[config.mk]
export PLATFORM = ihp-sg13g2
export DESIGN_NAME = keycode_event_queue
export DESIGN_NICKNAME = d
export VERILOG_FILES = /design/src/rtl/keycode_event_queue.sv
export SDC_FILE = /design/constraint.sdc
export NUM_CORES = 1
export LEC_CHECK = 0
export ABC_AREA = 1
export BUFFER_PORTS_ARGS = -buffer_cell sg13g2_buf_2
export CAP_MARGIN = 30
export CORE_ASPECT_RATIO = 1.4
export CORE_MARGIN = 35
export CORE_UTILIZATION = 60
export CTS_CLUSTER_SIZE = 7
export DETAILED_ROUTE_END_ITERATION = 10
export PLACE_DENSITY = 0.8
export SYNTH_ARGS = -nofsm -noshare
export SYNTH_HDL_FRONTEND = slang
export SYNTH_SLANG_ARGS = --single-unit
[constraint.sdc]
create_clock -name Clk -period 3.3 [get_ports Clk]
set_input_delay 0.33 -clock Clk [delete_from_list [all_inputs] [get_ports Clk]]
set_output_delay 0.33 -clock Clk [all_outputs]
set_load 0.005 [all_outputs]
[src/rtl/keycode_event_queue.sv]
// Turns the keyboard keycode level into a queue of press/release/repeat events.
// Latency: an event from a change sampled in cycle N is at the head in N+1 (empty queue).
// Backpressure: ev_valid/ev_ready pop; events that do not fit are dropped and flag overflow.
module keycode_event_queue #(
  parameter int DEPTH         = 8,
  parameter int REPEAT_EN     = 1,
  parameter int REPEAT_DELAY  = 25000000,
  parameter int REPEAT_PERIOD = 5000000
) (
  input  logic                     Clk,
  input  logic                     Reset,
  input  logic [7:0]               keycode,
  output logic                     ev_valid,
  output logic [7:0]               ev_code,
  output logic                     ev_press,
  output logic                     ev_repeat,
  input  logic                     ev_ready,
  output logic [$clog2(DEPTH):0]   ev_count,
  output logic                     overflow,
  input  logic                     ovf_clear
);

  localparam int AW   = $clog2(DEPTH);
  localparam int CNTW = AW + 1;
  localparam int RMAX = (REPEAT_DELAY > REPEAT_PERIOD) ? REPEAT_DELAY : REPEAT_PERIOD;
  localparam int CW   = $clog2(RMAX);

  // One queued event: {repeat, press, code}
  typedef struct packed {
    logic       rpt;
    logic       press;
    logic [7:0] code;
  } ev_t;

  // Storage and control state
  ev_t             mem_q [DEPTH];
  logic [AW-1:0]   wptr_q, wptr_d;
  logic [AW-1:0]   rptr_q, rptr_d;
  logic [CNTW-1:0] count_q, count_d;
  logic            ovf_q, ovf_d;
  logic [7:0]      kc_prev_q;
  logic [CW-1:0]   rpt_cnt_q, rpt_cnt_d;
  logic            first_q, first_d;

  // Combinational event generation / queue bookkeeping
  logic            change;
  logic            rel_ev, prs_ev, rpt_fire;
  logic [CW-1:0]   rpt_thr;
  ev_t             ev0, ev1;
  logic [CNTW-1:0] n_ev, n_acc, free_slots;
  logic            dropped, pop, wr0, wr1;
  ev_t             head;

  // Detect key changes and the typematic threshold; build up to two ordered events
  always_comb begin
    change   = (keycode != kc_prev_q);
    rel_ev   = change && (kc_prev_q != 8'd0);
    prs_ev   = change && (keycode != 8'd0);
    rpt_thr  = first_q ? CW'(REPEAT_DELAY - 1) : CW'(REPEAT_PERIOD - 1);
    // A change in the threshold cycle restarts timing instead of repeating
    rpt_fire = (REPEAT_EN != 0) && !change && (kc_prev_q != 8'd0) && (rpt_cnt_q == rpt_thr);

    ev0  = '0;
    ev1  = '0;
    n_ev = '0;
    if (rel_ev) begin
      ev0 = '{rpt: 1'b0, press: 1'b0, code: kc_prev_q};
      if (prs_ev) begin
        ev1  = '{rpt: 1'b0, press: 1'b1, code: keycode};
        n_ev = CNTW'(2);
      end else begin
        n_ev = CNTW'(1);
      end
    end else if (prs_ev) begin
      ev0  = '{rpt: 1'b0, press: 1'b1, code: keycode};
      n_ev = CNTW'(1);
    end else if (rpt_fire) begin
      ev0  = '{rpt: 1'b1, press: 1'b1, code: kc_prev_q};
      n_ev = CNTW'(1);
    end
  end

  // Accept events in order while space remains; a same-cycle pop frees nothing yet
  always_comb begin
    free_slots = CNTW'(DEPTH) - count_q;
    dropped    = (n_ev > free_slots);
    n_acc      = dropped ? free_slots : n_ev;
    wr0        = (n_acc >= CNTW'(1));
    wr1        = (n_acc == CNTW'(2));
    pop        = (count_q != '0) && ev_ready;

    wptr_d  = wptr_q + AW'(n_acc);
    rptr_d  = rptr_q + AW'(pop);
    count_d = count_q + n_acc - CNTW'(pop);

    // Set wins over clear when both land in the same cycle
    ovf_d = ovf_q;
    if (ovf_clear) ovf_d = 1'b0;
    if (dropped)   ovf_d = 1'b1;
  end

  // Typematic timer: restart on any change, idle at zero with no key held
  always_comb begin
    rpt_cnt_d = rpt_cnt_q;
    first_d   = first_q;
    if (REPEAT_EN == 0) begin
      rpt_cnt_d = '0;
      first_d   = 1'b1;
    end else if (change) begin
      rpt_cnt_d = '0;
      first_d   = 1'b1;
    end else if (kc_prev_q == 8'd0) begin
      rpt_cnt_d = '0;
    end else if (rpt_fire) begin
      // Restarts even when the repeat itself was dropped
      rpt_cnt_d = '0;
      first_d   = 1'b0;
    end else begin
      rpt_cnt_d = rpt_cnt_q + CW'(1);
    end
  end

  // Control registers with synchronous reset
  always_ff @(posedge Clk) begin
    if (Reset) begin
      kc_prev_q <= 8'd0;
      wptr_q    <= '0;
      rptr_q    <= '0;
      count_q   <= '0;
      ovf_q     <= 1'b0;
      rpt_cnt_q <= '0;
      first_q   <= 1'b1;
    end else begin
      kc_prev_q <= keycode;
      wptr_q    <= wptr_d;
      rptr_q    <= rptr_d;
      count_q   <= count_d;
      ovf_q     <= ovf_d;
      rpt_cnt_q <= rpt_cnt_d;
      first_q   <= first_d;
    end
  end

  // Event storage; contents are don't-care outside the valid window, so no reset
  always_ff @(posedge Clk) begin
    if (wr0) mem_q[wptr_q]          <= ev0;
    if (wr1) mem_q[wptr_q + AW'(1)] <= ev1;
  end

  // First-word fall-through head, forced to zero while empty
  always_comb begin
    head      = mem_q[rptr_q];
    ev_valid  = (count_q != '0);
    ev_code   = ev_valid ? head.code  : 8'd0;
    ev_press  = ev_valid ? head.press : 1'b0;
    ev_repeat = ev_valid ? head.rpt   : 1'b0;
    ev_count  = count_q;
    overflow  = ovf_q;
  end

endmodule
# Yosys cells after proc, flatten, opt, wreduce, memory -nomap -nowiden

Memory sizes are Yosys's and may differ from the RTL's. A register that Yosys moved wholly into a read port is not among the register bits.
Index checks and enable logic that the tools add are counted.

Add/subtract/negate cells: 7
Order comparisons: 2
Equal/unequal tests: 3
Muxes and demuxes: 21
Bitwise gates (word level): 1
Reduce and logical (&&, ||, !) cells: 14

Operators by type and width:

| operator                | count |
|---|---|
| $mux W10                | 4 |
| $add A25 B1 Y25 const B | 1 |
| $eq A25 B25 Y1          | 1 |
| $mux W25                | 1 |
| $reduce_bool A8 Y1      | 2 |
| $mux W1                 | 10 |
| $mux W9                 | 1 |
| $logic_not A8 Y1        | 1 |
| $mux W4                 | 2 |
| $mux W8                 | 1 |
| $ne A8 B8 Y1            | 1 |
| $logic_and A1 B1 Y1     | 5 |
| $add A4 B4 Y4           | 1 |
| $eq A4 B2 Y1 const B    | 1 |
| $ge A4 B1 Y1 const B    | 1 |
| $gt A4 B4 Y1            | 1 |
| $reduce_bool A4 Y1      | 1 |
| $reduce_or A4 Y1        | 1 |
| $sub A4 B1 Y4           | 1 |
| $sub A4 B4 Y4 const A   | 1 |
| $add A3 B1 Y3           | 1 |
| $add A3 B1 Y3 const B   | 1 |
| $add A3 B3 Y3           | 1 |
| $mux W3                 | 1 |
| 6 further kinds         | 6 |

Bits in registers: 45
Bits in writable memories: 80
Input bits: 12
Output and inout port bits: 16
Word-level logic and storage cells: 56
Memories: 1

Memories:

| name  | words | width | read ports | clocked after Yosys merged registers in | wr ports | line | source |
|---|---|---|---|---|---|---|---|
| mem_q | 8     | 10    | 1          | 1                                       | 2        | 36   | `ev_t mem_q [DEPTH];` |

# Depth between registers and ports, before layout

Gate-level depths: netlist of run 1.

Depth after elaboration: 12
Depth in mapped cells: 24
Mapped depth without buffers: 24

# Least setup slack after synthesis of run 1

Ideal clock, no wire load.

Path kind: reg-to-reg
Start point: reg rpt_cnt_q[0]
End point: reg rpt_cnt_q[24]
Setup time: 126 ps
Data arrival time: 1817 ps
Data required time: 3174 ps
Path slack: 1357 ps
Stages on the path, launching flop included: 23
Buffers on the path: 0
Clock period less this slack: 1943 ps
Cell sequence: dfrbpq_1 nand2_2 nor2b_2 nand2_2 nor2b_2 nand2_2 nor2b_2 nand2_2 nor2b_2 nand2_2 nor2_2 nand2_2 nor3_2 nand2_2 nor3_2 nand2_2 nor2_2 nand2_2 nor2b_2 nand2_2 nor2_2 a21oi_2 nor3_2

Cells in the longest elaborated chain, start to end: 3
Elaborated cells on any way between the ends: 4
Those cells by class: add/sub (1); eq/ne (1); reduce/logical (2)

RTL lines:

| element                                                                 | line | source |
|---|---|---|
| start: declaration                                                      | 42   | `logic [CW-1:0] rpt_cnt_q, rpt_cnt_d;` |
| start signal: assignment                                                | 139  | `rpt_cnt_q <= rpt_cnt_d;` |
| parallel branches: the longest is 3 deep, another holds $add A25 B1 Y25 | n/a  |  |

Parallel ways; which one is timed is not known.
A chain may end at the register's enable or synchronous reset.

==> results of run 1 <==
worst max-delay path: cells and delay by family, from the launching register on:
family / cells / cell delay, ns
AO/OA/AOI/OAI: 1 / 0.16
flip-flops: 1 / 0.20
buffers and inverters: 1 / 0.16
AND/OR/NAND/NOR: 17 / 1.70
power groups by stage:
stage | clock network, mW | logic, mW | registers (mW)
after floorplan | 0 | 0.936 | 2.84
after global placement | 0 | 1.30 | 2.90
after detailed placement | 0 | 1.33 | 2.91
after CTS | 2.02 | 1.34 | 2.90
after global routing | 2.11 | 1.52 | 2.93
final | 2.01 | 1.34 | 2.90
how the worst min path moves through the flow:
stage                     depth (start not counted)           from       endpoint  slack, ns
after floorplan                                   1   rpt_cnt_q[0]   rpt_cnt_q[0]       0.26
after detailed placement                          2  rpt_cnt_q[24]  rpt_cnt_q[24]       0.28
after global routing                              2          Reset      wptr_q[2]       0.15
after CTS                                         3     keycode[0]   kc_prev_q[0]       0.15
after global placement                            1   rpt_cnt_q[0]   rpt_cnt_q[0]       0.27
final                                             2          Reset      wptr_q[2]       0.16
per-stage QoR:
step	instance area, um2	setup WS, ns
2_1_floorplan	13600	1.36
3_3_place_gp	13900	0.840
3_5_place_dp	13900	0.691
4_1_cts	15400	0.927
5_1_grt	15400	0.582
6_report	15400	0.942
state kept, by name, summed over array words and instances, names as in the netlist:
signal	count
wptr_q	3
first_q	1
rpt_cnt_q	25
ev_count	4
overflow	1
kc_prev_q	8
rptr_q	3
mem_q	80
cells in the final DEF, fill, tap and decap left out, drive strengths merged, types with 9 or more instances in the layout:
master / n
dfrbpq: 125
tiehi: 125
a21oi: 60
nor2b: 11
nand3: 69
nand2b: 16
a22oi: 18
nor3: 36
mux2: 9
o21ai: 67
inv: 95
nor2: 81
nand2: 275
buf: 128
layout make-up:
cell class | count | area [um2]
Sequential cell | 125 | 6120
Multi-Input combinational cell | 666 | 5740
Fill cell | 963 | 5030
Clock buffer | 49 | 1500
Tie cell | 125 | 907
Timing Repair Buffer | 79 | 622
Inverter | 92 | 501
Clock inverter | 3 | 16.3
cells by family after synthesis:
kind of cell / after synthesis / synth area share
compound gates: 149 / 0.111
xor+xnor: 11 / 0.0126
buf+inv: 139 / 0.0664
flops: 125 / 0.482
mux: 9 / 0.0128
other cells: 1 / 0.000571
simple gates: 497 / 0.315
metal layers:
layer   up-vias  global-route usage  part of all wire
Metal5        -                   0                 0
Metal4        0             0.00234             0.058
Metal3      259               0.102              0.38
Metal2     2872               0.205              0.56
Metal1     3394                   -                 -
==> results.txt, run 1 <==
- The run finished, with violations left.
* Violated checks: max-fanout violations
- Yosys warns: 1
* Unrepaired setup endpoints after global routing: no
- Static leakage: 398 nW
* Setup TNS: 0 ns
- Number of slew-limit violations in the final report: 0
* Maximum number of pins on one net before global-route repair: 17
* Total placed cells including tap cells: 1,087
- Count of buffers added by post-CTS timing repair for setup: 0
- Setup slack of the worst register-to-register path: 0.94 ns
- I/O Pins: 28
- Number of core rows: 44
- The cell count after synthesis came out at 931.
- Headroom to the max-slew limit: 0.792
* Initial standard-cell utilization of the core: 0.622
- Worst r2r src: rpt_cnt_q[0]
* Latest clock arrival within the worst-skew pair: 0.37 ns
- Wirelength per Cell: 22.4 um
* Final Instance Count excl. Fillers: 1,139
- HPWL Detailed: 19.5 mm
- For the pin with the worst max-slew slack, the measured transition is 0.522 ns.
- In this run the remaining antenna-violating nets after routing total 0.
- The detailed router finished its first iteration with 298 violations.
- Antenna violations before repair: 0
* Endpoints failing hold: 0
* Startpoint class of the critical path: flop
* Required time of the worst setup path: 3.54 ns
* Metal3 routed WL: 9.68 mm
- Most instantiated cells after synthesis: sg13g2_nand2_1, sg13g2_dfrbpq_1, sg13g2_inv_1
* Worst Path Class, Setup: reg2reg
* Area of the die: 0.0467 mm2
- Area inside the core boundary: 0.0204 mm2
* Hold_buf cts: 0
- From synthesis to final layout, the design area changed by 21.2%.
- Dividing total power by cell area gives a power density of 406 mW/mm2.
- The worst register-to-register path ends at mem_q[3][3].
- After synthesis the netlist holds a flip-flop and latch count of 125.
- Synth Area per Inst: 13.7 um2
- Using the TritonRoute via totals, the vias-per-cell ratio works out to 5.73.
- The most used flip-flop cell after synthesis is sg13g2_dfrbpq_1.
* Slowest cell delay on critical path: 0.20 ns
- The first global-routing pass estimated 40.6 mm of wire.
- For the worst flop-to-flop path, the logic depth is 19.
- The mapped netlist covers 0.0127 mm2.
- CP Capture Point: mem_q[3][3]
* Shortest clock period the worst path allows after layout: 2.36 ns
* Post-Route WL: 25.5 mm
* H-Tree Level Count: 5
* Well tap count: 0
- Root Buffer: sg13g2_buf_8
* Detailed-route DRC error count: 0
- At the end of routability-driven placement, the weighted congestion stood at 0.506.
* Count of input and output buffers: 27
* Number of buffers between clock root and the deepest sink: 3
* Die X: 193 um
* Fmax: 0.424 GHz
* Flop pwr share: 0.463
* Endpoint class of the critical path: flop
- For this design, the slowest cell found on the critical path is sg13g2_dfrbpq_1.
- After clock tree synthesis, the repair step resized 0 gates.
- The share of synthesized area in the top cell type comes to 0.482.
- Clock tree synthesis found a total of 125 sinks.
- Clock share of power: 0.322
* Pins over their fanout limit: 1
- GRT Resource Usage Total: 0.0745
* Crit-path cells: nand2_2 -> nor2b_2 -> nand2_2 -> nor2b_2 -> nand2_2 -> nor2_1 -> nand3_1 -> nand3_1 -> nand3_1 -> nand2_1 -> nand3_1 -> nand2_1 -> nand2_1 -> nor2_1 -> nand2_1 -> a21o_1 -> buf_1 -> nand2_1 -> nand2_1
- TritonCTS built the clock tree.
- Library cells used by synthesis: 28
- Max-Cap Viols: 0
- After layout, the design draws a total of 6.25 mW.
* Vias in the first global route: 6,224
- The internal portion of the total power is 4.65 mW.
- Final hold analysis gives a worst-case slack of 0.159 ns.
* Proportion of power drawn by combinational gates: 0.215
- For this run, the post-layout net count is 1,150.
* Cells taking the most area after synthesis: sg13g2_dfrbpq_1, sg13g2_nand2_1, sg13g2_nand3_1
- Global routing finished with a remaining overflow of 0.
- Setup violations remaining at the end of the flow were counted as 0.
- DIE HEIGHT: 242 um
* Largest fanout of any net on the critical path: 8
- Yosys instantiated no cell more often than sg13g2_nand2_1.
* Most area-hungry cell type in the Yosys netlist: sg13g2_dfrbpq_1
* Via count of the routed design: 6,525
* Startpoint of the worst setup timing path: rpt_cnt_q[0]
- Power spent charging and discharging nets: 1.60 mW
* Switching share of power: 0.256
- Count of TritonRoute iterations in the first routing pass: 4
- Utilization after layout: 0.754
- In the final layout, the share of cells above drive strength 1 is 0.0939.
- The most numerous cell type found on the critical path is sg13g2_nand2_1.
- Worst hold path type: in2reg
- The share of the Yosys chip area taken by registers is 0.482.
- Number of clock buffers inserted by TritonCTS: 49
- Antenna fix cells: 0
- Clock skew on the completed layout was measured at 0.00606 ns.
- VDD sags by at most 0.00886 V.
- Wire segments on Metal4 add up to 1.48 mm in the final route.
* Routed length on Metal2: 14.4 mm
- For the worst setup path, the data arrival time is 2.60 ns.
- Post-CTS clock slew at the launch and capture registers of the worst setup and hold paths: 0.02 ns
- In the finished design, the share of the clock period the worst path needs comes to 0.715.
(Power assumes the default switching activity.)
==> inputs of run 2 (changes only) <==
--- a/config.mk
+++ b/config.mk
@@ -10,10 +10,10 @@
 export CAP_MARGIN = 30
 export CORE_ASPECT_RATIO = 1.4
 export CORE_MARGIN = 35
-export CORE_UTILIZATION = 60
+export CORE_UTILIZATION = 56
 export CTS_CLUSTER_SIZE = 7
 export DETAILED_ROUTE_END_ITERATION = 10
-export PLACE_DENSITY = 0.8
+export PLACE_DENSITY = 0.79
 export SYNTH_ARGS = -nofsm -noshare
 export SYNTH_HDL_FRONTEND = slang
 export SYNTH_SLANG_ARGS = --single-unit
==> constraint.sdc (replaced) <==
create_clock -name Clk -period 1.91 [get_ports Clk]
set_input_delay 0.191 -clock Clk [delete_from_list [all_inputs] [get_ports Clk]]
set_output_delay 0.191 -clock Clk [all_outputs]
set_load 0.005 [all_outputs]
==> results.txt, run 2 (synthesis results as in run 1) <==
- First-pass GRT wire length: 45.7 mm
* Area of the die: 0.0490 mm2
* Number of core rows: 46
* Transition time of the tightest slew-check pin: 0.421 ns
- Area inside the core boundary: 0.0221 mm2
- The number of max-fanout violations in the final report came to 1.
- Well tap count: 0
- Fmax: 0.472 GHz
- Once placement completed, the tool counted placed cells totaling 1,205.
- Number of clock buffers inserted by TritonCTS: 49
- Root Buffer: sg13g2_buf_8
- The count of cells in the finished layout, fillers not included, comes to 1,333.
* Initial standard-cell utilization of the core: 0.575
* Count of TritonRoute iterations in the first routing pass: 4
- Of all nets on the critical path, the largest fanout is 2.
* Worst hold path type: in2reg
- The library cell used most frequently in the layout, excluding fill and tap cells, is sg13g2_buf_1.
* DRC marker count from the first detailed-route iteration: 528
- Detailed routing inserted a total of 7,800 vias.
- Grt ovf: 0
- Area after detailed placement: 0.0150 mm2
- Top Registers: mem_q: 80 flops, rpt_cnt_q: 25 flops, kc_prev_q: 8 flops
- The final layout contains 1,344 nets.
- The finished cells cover 0.0179 mm2.
* Number of slew-limit violations in the final report: 0
- In this run the tightest slew margin relative to its limit is 0.832.
- Entering global routing, the biggest net connects 17 pins.
* Status: finished with violations
* Antenna fix cells: 0
- Counting the fill cells in the layout gives 856.
- The worst setup path is launched from a flop.
- By startpoint and endpoint, the worst setup path is classified as reg2reg.
- I/O Pins: 28
* Post-route clock period utilization: 1.11
- Area Overhead vs Synth: 40.6%
* Final total power: 12.0 mW
- The worst setup path is captured at a flop.
- Data arrival at the endpoint of the critical path: 2.36 ns
- Measured in cells, the most critical reg-to-reg path has a length of 25.
* Clock tree from TritonCTS: built
* Final WS setup: -0.208 ns
- The number of failing hold endpoints at the final stage was 0.
- Setup violations remaining at the end of the flow were counted as 90.
- Once detailed placement completed, the half-perimeter wirelength came to 20.5 mm.
* Die X: 197 um
- Across the routed clock network, the largest skew measured is 0.00472 ns.
* Violated checks: max-fanout violations, negative setup slack
- Post-detailed-route count of antenna-violating nets: 0
- Worst IR drop on VDD: 0.0127 V
* Setup slack of the worst register-to-register path: -0.21 ns
- Summed over all layers, the routed wires come to 32.1 mm.
- Adding up every negative setup slack in the final design gives -10.47 ns.
* DIE HEIGHT: 248 um
- During placement, the flow inserted port buffers numbering 27.
- GRT Resource Usage Total: 0.0797
- The number of antenna violations at the first check in global routing is 0.
- Of the cells placed in the final design, the portion with a size suffix greater than 1 is 0.239.
- After clock tree synthesis, the clock-pin slew on the worst setup and hold paths is 0.03 ns.
- Dividing the detail-routed wire length by the instance count gives 24.1 um.
- H-Tree Level Count: 5
* Required time of the worst setup path: 2.15 ns
- The register with the most flip-flops in the layout has 80 of them.
- For this design the ratio of total power to cell area is 672 mW/mm2.
- Counting along the longest clock path gives a buffer depth of 3.
- Utilization after layout: 0.808
* Commonest cells after routing, fill and taps aside: sg13g2_buf_1, sg13g2_nand2_1, sg13g2_tiehi
- Largest reg by FF count: mem_q
* Latest clock arrival within the worst-skew pair: 0.37 ns
* Hold path depth: 2
- Detailed-route DRC error count: 0
- Summed over all cells, the static leakage comes to 414 nW.
- Setup repair after global routing could not meet its margin everywhere.
- The congestion estimate from routability-driven global placement came to 0.491.
- Vias in the first global route: 6,856
- Subtracting the final worst setup slack from the clock period gives 2.12 ns.
* Clk sinks: 125
- After detailed routing, the number of vias per cell comes to 5.85.
- Max-Cap Viols: 0
==> run 2: cell types whose count changed in the layout (fill, tap and decap cells not counted), moves of 20 or more <==
cell	delta
sg13g2_buf_4	+20
sg13g2_buf_1	+137
sg13g2_buf_8	+20
sg13g2_inv_1	-27
sg13g2_nand2_2	+98
sg13g2_nand2_1	-98
==> run 2: path summary, 6_finish.rpt <==
path,from,end
setup / recovery,rpt_cnt_q[10],first_q
hold / removal,Reset,overflow
setup reg to reg,rpt_cnt_q[10],first_q
hold reg to reg,mem_q[3][7],mem_q[3][7]
==> run 2: where the power goes <==
group / internal [mW] / switching (mW)
logic: 1.54 / 1.91
registers: 4.70 / 0.361
clock network: 2.48 / 1.02
total: 8.73 / 3.29
==> run 2: repair_timing <==
item | 4_1_cts | 5_1_grt
setup buffers | 54 | 49
hold buffers | 0 | 0
pin swaps | 12 | 34
endpoints found under the hold margin | 0 | 0
resized for setup | 42 | 153
endpoints found under the setup margin | 87 | 104
==> run 2: worst max-delay path: stages (launching register included) <==
cell and delay (ns):
sg13g2_dfrbpq_1 0.19, sg13g2_inv_2 0.04, sg13g2_nand2_2 0.07, sg13g2_buf_1 0.09, sg13g2_buf_1 0.08, sg13g2_buf_1 0.07, sg13g2_buf_1 0.06, sg13g2_buf_1 0.06
sg13g2_buf_1 0.06, sg13g2_buf_1 0.06, sg13g2_buf_1 0.06, sg13g2_buf_1 0.06, sg13g2_buf_1 0.07, sg13g2_buf_1 0.06, sg13g2_buf_1 0.07, sg13g2_buf_1 0.08
sg13g2_buf_1 0.07, sg13g2_buf_1 0.07, sg13g2_buf_1 0.06, sg13g2_buf_1 0.07, sg13g2_buf_1 0.07, sg13g2_buf_1 0.07, sg13g2_nor3_1 0.10, sg13g2_nand3_1 0.11
sg13g2_nor4_1 0.12, sg13g2_o21ai_1 0.08
==> run 2: layout make-up <==
cell class              instances  area, um2  share of cell area
clock buffers                  49       1500              0.0842
clock inverters                 3       16.3            0.000914
inverters                      92        579              0.0324
multi-input cells             666       6190               0.347
flip-flops and latches        125       6130               0.343
tie cells                     125        907              0.0508
repair buffers                273       2530               0.142
==> run 2: per-stage QoR <==
stage / hold WS (ns) / setup slack (ns)
finish: 0.0267 / -0.208
global route: 0.00640 / -0.390
global placement: 0.258 / -0.0841
floorplan: 0.248 / -0.0258
detailed placement: 0.264 / -0.217
CTS: 0.00828 / -0.0526
==> run 2: per-layer routing <==
layer / routed length, um / up-vias / part of all wire / global-route usage
Metal5: 31 / - / 0.00097 / 0
Metal4: 3810 / 5 / 0.12 / 0.00374
Metal3: 10900 / 516 / 0.34 / 0.101
Metal2: 17400 / 3485 / 0.54 / 0.228
Metal1: - / 3794 / - / -
==> inputs of run 3 (changes only) <==
--- a/config.mk
+++ b/config.mk
@@ -5,7 +5,7 @@
 export SDC_FILE = /design/constraint.sdc
 export NUM_CORES = 1
 export LEC_CHECK = 0
-export ABC_AREA = 1
+export ABC_AREA = 0
 export BUFFER_PORTS_ARGS = -buffer_cell sg13g2_buf_2
 export CAP_MARGIN = 30
 export CORE_ASPECT_RATIO = 1.4
==> results.txt, run 3 <==
- Final total power: 9.85 mW
- STA puts the critical path data arrival time at 2.01 ns.
- Total Nets Final: 982
* Detailed-route DRC error count: 0
- The setup path with the least slack is of type reg2reg.
* Status: finished with violations
- Post-detailed-route count of antenna-violating nets: 0
- Static leakage: 536 nW
* Post-route clock period utilization: 0.931
- Worst IR drop on VDD: 0.00872 V
- Compound-cell area share of the yosys netlist: 0.140
- The startpoint identified for the worst register-to-register timing path is rpt_cnt_q[22].
- STA classifies the critical path startpoint as a flop.
* Count of input and output buffers: 27
* Endpoint class of the critical path: flop
- Clock tree synthesis inserted a total of 49 buffers.
* Clk sinks: 125
- Among all stages on the critical path, the largest delay is contributed by sg13g2_dfrbpq_1.
* Commonest cells after routing, fill and taps aside: sg13g2_dfrbpq_1, sg13g2_tiehi, sg13g2_inv_1
* Count of cells along the worst register-to-register path: 10
- Initial standard-cell utilization of the core: 0.582
- Area inside the core boundary: 0.0224 mm2
- In this run the critical register-to-register path is captured at mem_q[7][5].
- Setup violations remaining at the end of the flow were counted as 0.
- Maximum number of pins on one net before global-route repair: 17
- Measured along the y axis, the die boundary spans 250 um.
* Seq cells post-synth: 125
- In the synthesized netlist the dominant register cell turns out to be sg13g2_dfrbpq_1.
- The die is 199 um wide.
* GRT Resource Usage Total: 0.0708
- Pins over their fanout limit: 1
- Across all setup checks in the final design, the least slack found is 0.131 ns.
* Area of the die: 0.0498 mm2
- Post-synthesis sequential area ratio: 0.471
- The routed layout has 6,076 vias.
* Share of cell area taken by muxes after synthesis: 0.0713
- Area Overhead vs Synth: 18.4%
- Grt ovf: 0
- Post-DR vias/cell: 6.26
- Required time of the worst setup path: 2.14 ns
* H-Tree Level Count: 5
- The mapped netlist covers 0.0130 mm2.
- Largest reg by FF count: mem_q
- Endpoints failing hold: 0
- Antenna violations before repair: 0
- Hold_buf cts: 0
- Clock latency on the worst-skew pair, taken at its later pin, is 0.37 ns.
* Clock tree from TritonCTS: built
* Post-Route WL: 26.3 mm
- Ranked by total cell area, the synthesized netlist is headed by sg13g2_dfrbpq_1, sg13g2_mux4_1, sg13g2_o21ai_1.
* Placement Setup Slack: 0.0901 ns
* Shortest clock period the worst path allows after layout: 1.78 ns
* Setup slack of the worst register-to-register path: 0.13 ns
- Count of TritonRoute iterations in the first routing pass: 4
- Setup TNS: 0 ns
- The max-slew violation count was 0.
- Final Instance Count excl. Fillers: 971
- sg13g2_dfrbpq_1 takes more of the synthesized area than any other cell.
* Crit-path cells: nor2b_2 -> nand4_1 -> nor4_2 -> a21oi_2 -> buf_1 -> nor4_2 -> buf_2 -> buf_1 -> a22oi_1 -> o21ai_1
- The wire-length estimate of the detail-placed layout is 19.7 mm.
* Most instantiated cells after synthesis: sg13g2_dfrbpq_1, sg13g2_inv_1, sg13g2_o21ai_1
- After synthesis, the mean cell area works out to 16.9 um2.
- Startpoint of the worst setup timing path: rpt_cnt_q[22]
- Counting distinct cell types in the post-synthesis netlist gives 38.
* Yosys warns: 1
* Transition time of the tightest slew-check pin: 0.387 ns
- Violated checks: max-fanout violations
- The number of global-route vias before repair came to 5,893.
* Share of the synthesized netlist area taken by xor and xnor gates: 0.0458
- Across the run, the number of max-cap violations was 0.
- Root Buffer: sg13g2_buf_8
* Share of synthesized cell area in and, or, nand and nor gates: 0.168
* Proportion of layout cells with a drive suffix above 1: 0.120
- The longest clock path from root to sink contains 3 buffers.
* Antenna fix cells: 0
- The number of placed instances, taps included, is 913.
- First-pass GRT wire length: 40.1 mm
* Worst hold path type: in2reg
* Fmax: 0.562 GHz
- Between clock sinks in the finished design, the worst skew comes to 0.0129 ns.
- Wirelength per Cell: 27.0 um
- Post-CTS clock slew at the launch and capture registers of the worst setup and hold paths: 0.02 ns
* I/O Pins: 28
* Top Registers: mem_q: 80 flops, rpt_cnt_q: 25 flops, kc_prev_q: 8 flops
- Gp weighted congestion: 0.516
- Largest fanout of any net on the critical path: 8
- In this design, the stage delay of the slowest critical-path cell is 0.23 ns.
- The flow inserted 0 tap cells.
* Most frequent cell after synthesis: sg13g2_dfrbpq_1
- Post-Synthesis Cells: 768
- Flip-flop count of the largest register after layout: 80
- The startpoint identified for the worst hold timing path is keycode[4].
- Number of core rows: 46
- Dominant combinational cell family by area after synthesis: simple AND/OR/NAND/NOR gates
- The share of synthesized area in the top cell type comes to 0.471.
* Headroom to the max-slew limit: 0.846
* CP Capture Point: mem_q[7][5]
- Pwr per Cell Area: 640 mW/mm2
- The first routing iteration left 408 violations.
-- run 3: cell types whose count changed in the layout (fill, tap and decap cells not counted), sizes merged, moves of 13 or more --
cell,delta
xnor2,+21
and2,+13
nor3,-25
a22oi,+47
nand3,-56
nand2,-227
nor2,-31
a21oi,-31
or2,+19
mux4,+20
buf,-171
-- run 3: repair_timing --
action                     in CTS  in global routing
setup endpoints to repair       0                 28
resized for setup               0                  3
setup buffers                   0                  6
-- run 3: worst min path at each step --
stage,cells after the start,to
6_report,2,kc_prev_q[4]
4_1_cts,2,kc_prev_q[4]
5_1_grt,2,kc_prev_q[1]
2_1_floorplan,2,mem_q[6][9]
3_5_place_dp,2,mem_q[4][9]
3_3_place_gp,2,mem_q[4][9]
-- run 3: metrics by stage --
step,utilization,area (um2),hold WS [ns]
global route,0.688,15400,0.00842
finish,0.688,15400,0.0270
detailed placement,0.617,13800,0.291
floorplan,-,13900,0.276
CTS,0.685,15300,0.0121
global placement,0.617,13800,0.286
-- run 3: layer usage --
| layer | vias to the layer above | routed length (um) | global-route usage |
|---|---|---|---|
| Metal2 | 2780 | 13500 | 0.183 |
| Metal3 | 263 | 10800 | 0.105 |
| Metal5 | - | 30 | 0 |
| Metal4 | 4 | 1880 | 0.00407 |
| Metal1 | 3029 | - | - |
-- run 3: cell type report --
type | instances | area (um2)
multi-input cells | 484 | 5530
fillers | 1049 | 6970
tie cells | 125 | 907
repair buffers | 102 | 862
clock inverters | 3 | 16.3
inverters | 83 | 452
flip-flops and latches | 125 | 6120
clock buffers | 49 | 1500
-- run 3: cell families after synthesis --
logic type                Yosys count
muxes                              29
and+or+nand+nor                   233
other                               1
buffers and inverters             158
DFF                               125
xor gates and xnor gates           41
AOI/OAI and AO/OA                 181
-- run 3: critical path: cells and delay by family (launching register included) --
kind,cells,cell delay [ns]
AND/OR/NAND/NOR,4,0.61
buffers and inverters,3,0.51
AO/OA/AOI/OAI,3,0.30
flip-flops,1,0.23
-- run 3: report_power, final --
| group | internal [mW] | switching [mW] |
|---|---|---|
| logic | 0.712 | 0.863 |
| clock network | 2.48 | 0.978 |
| registers | 4.53 | 0.293 |
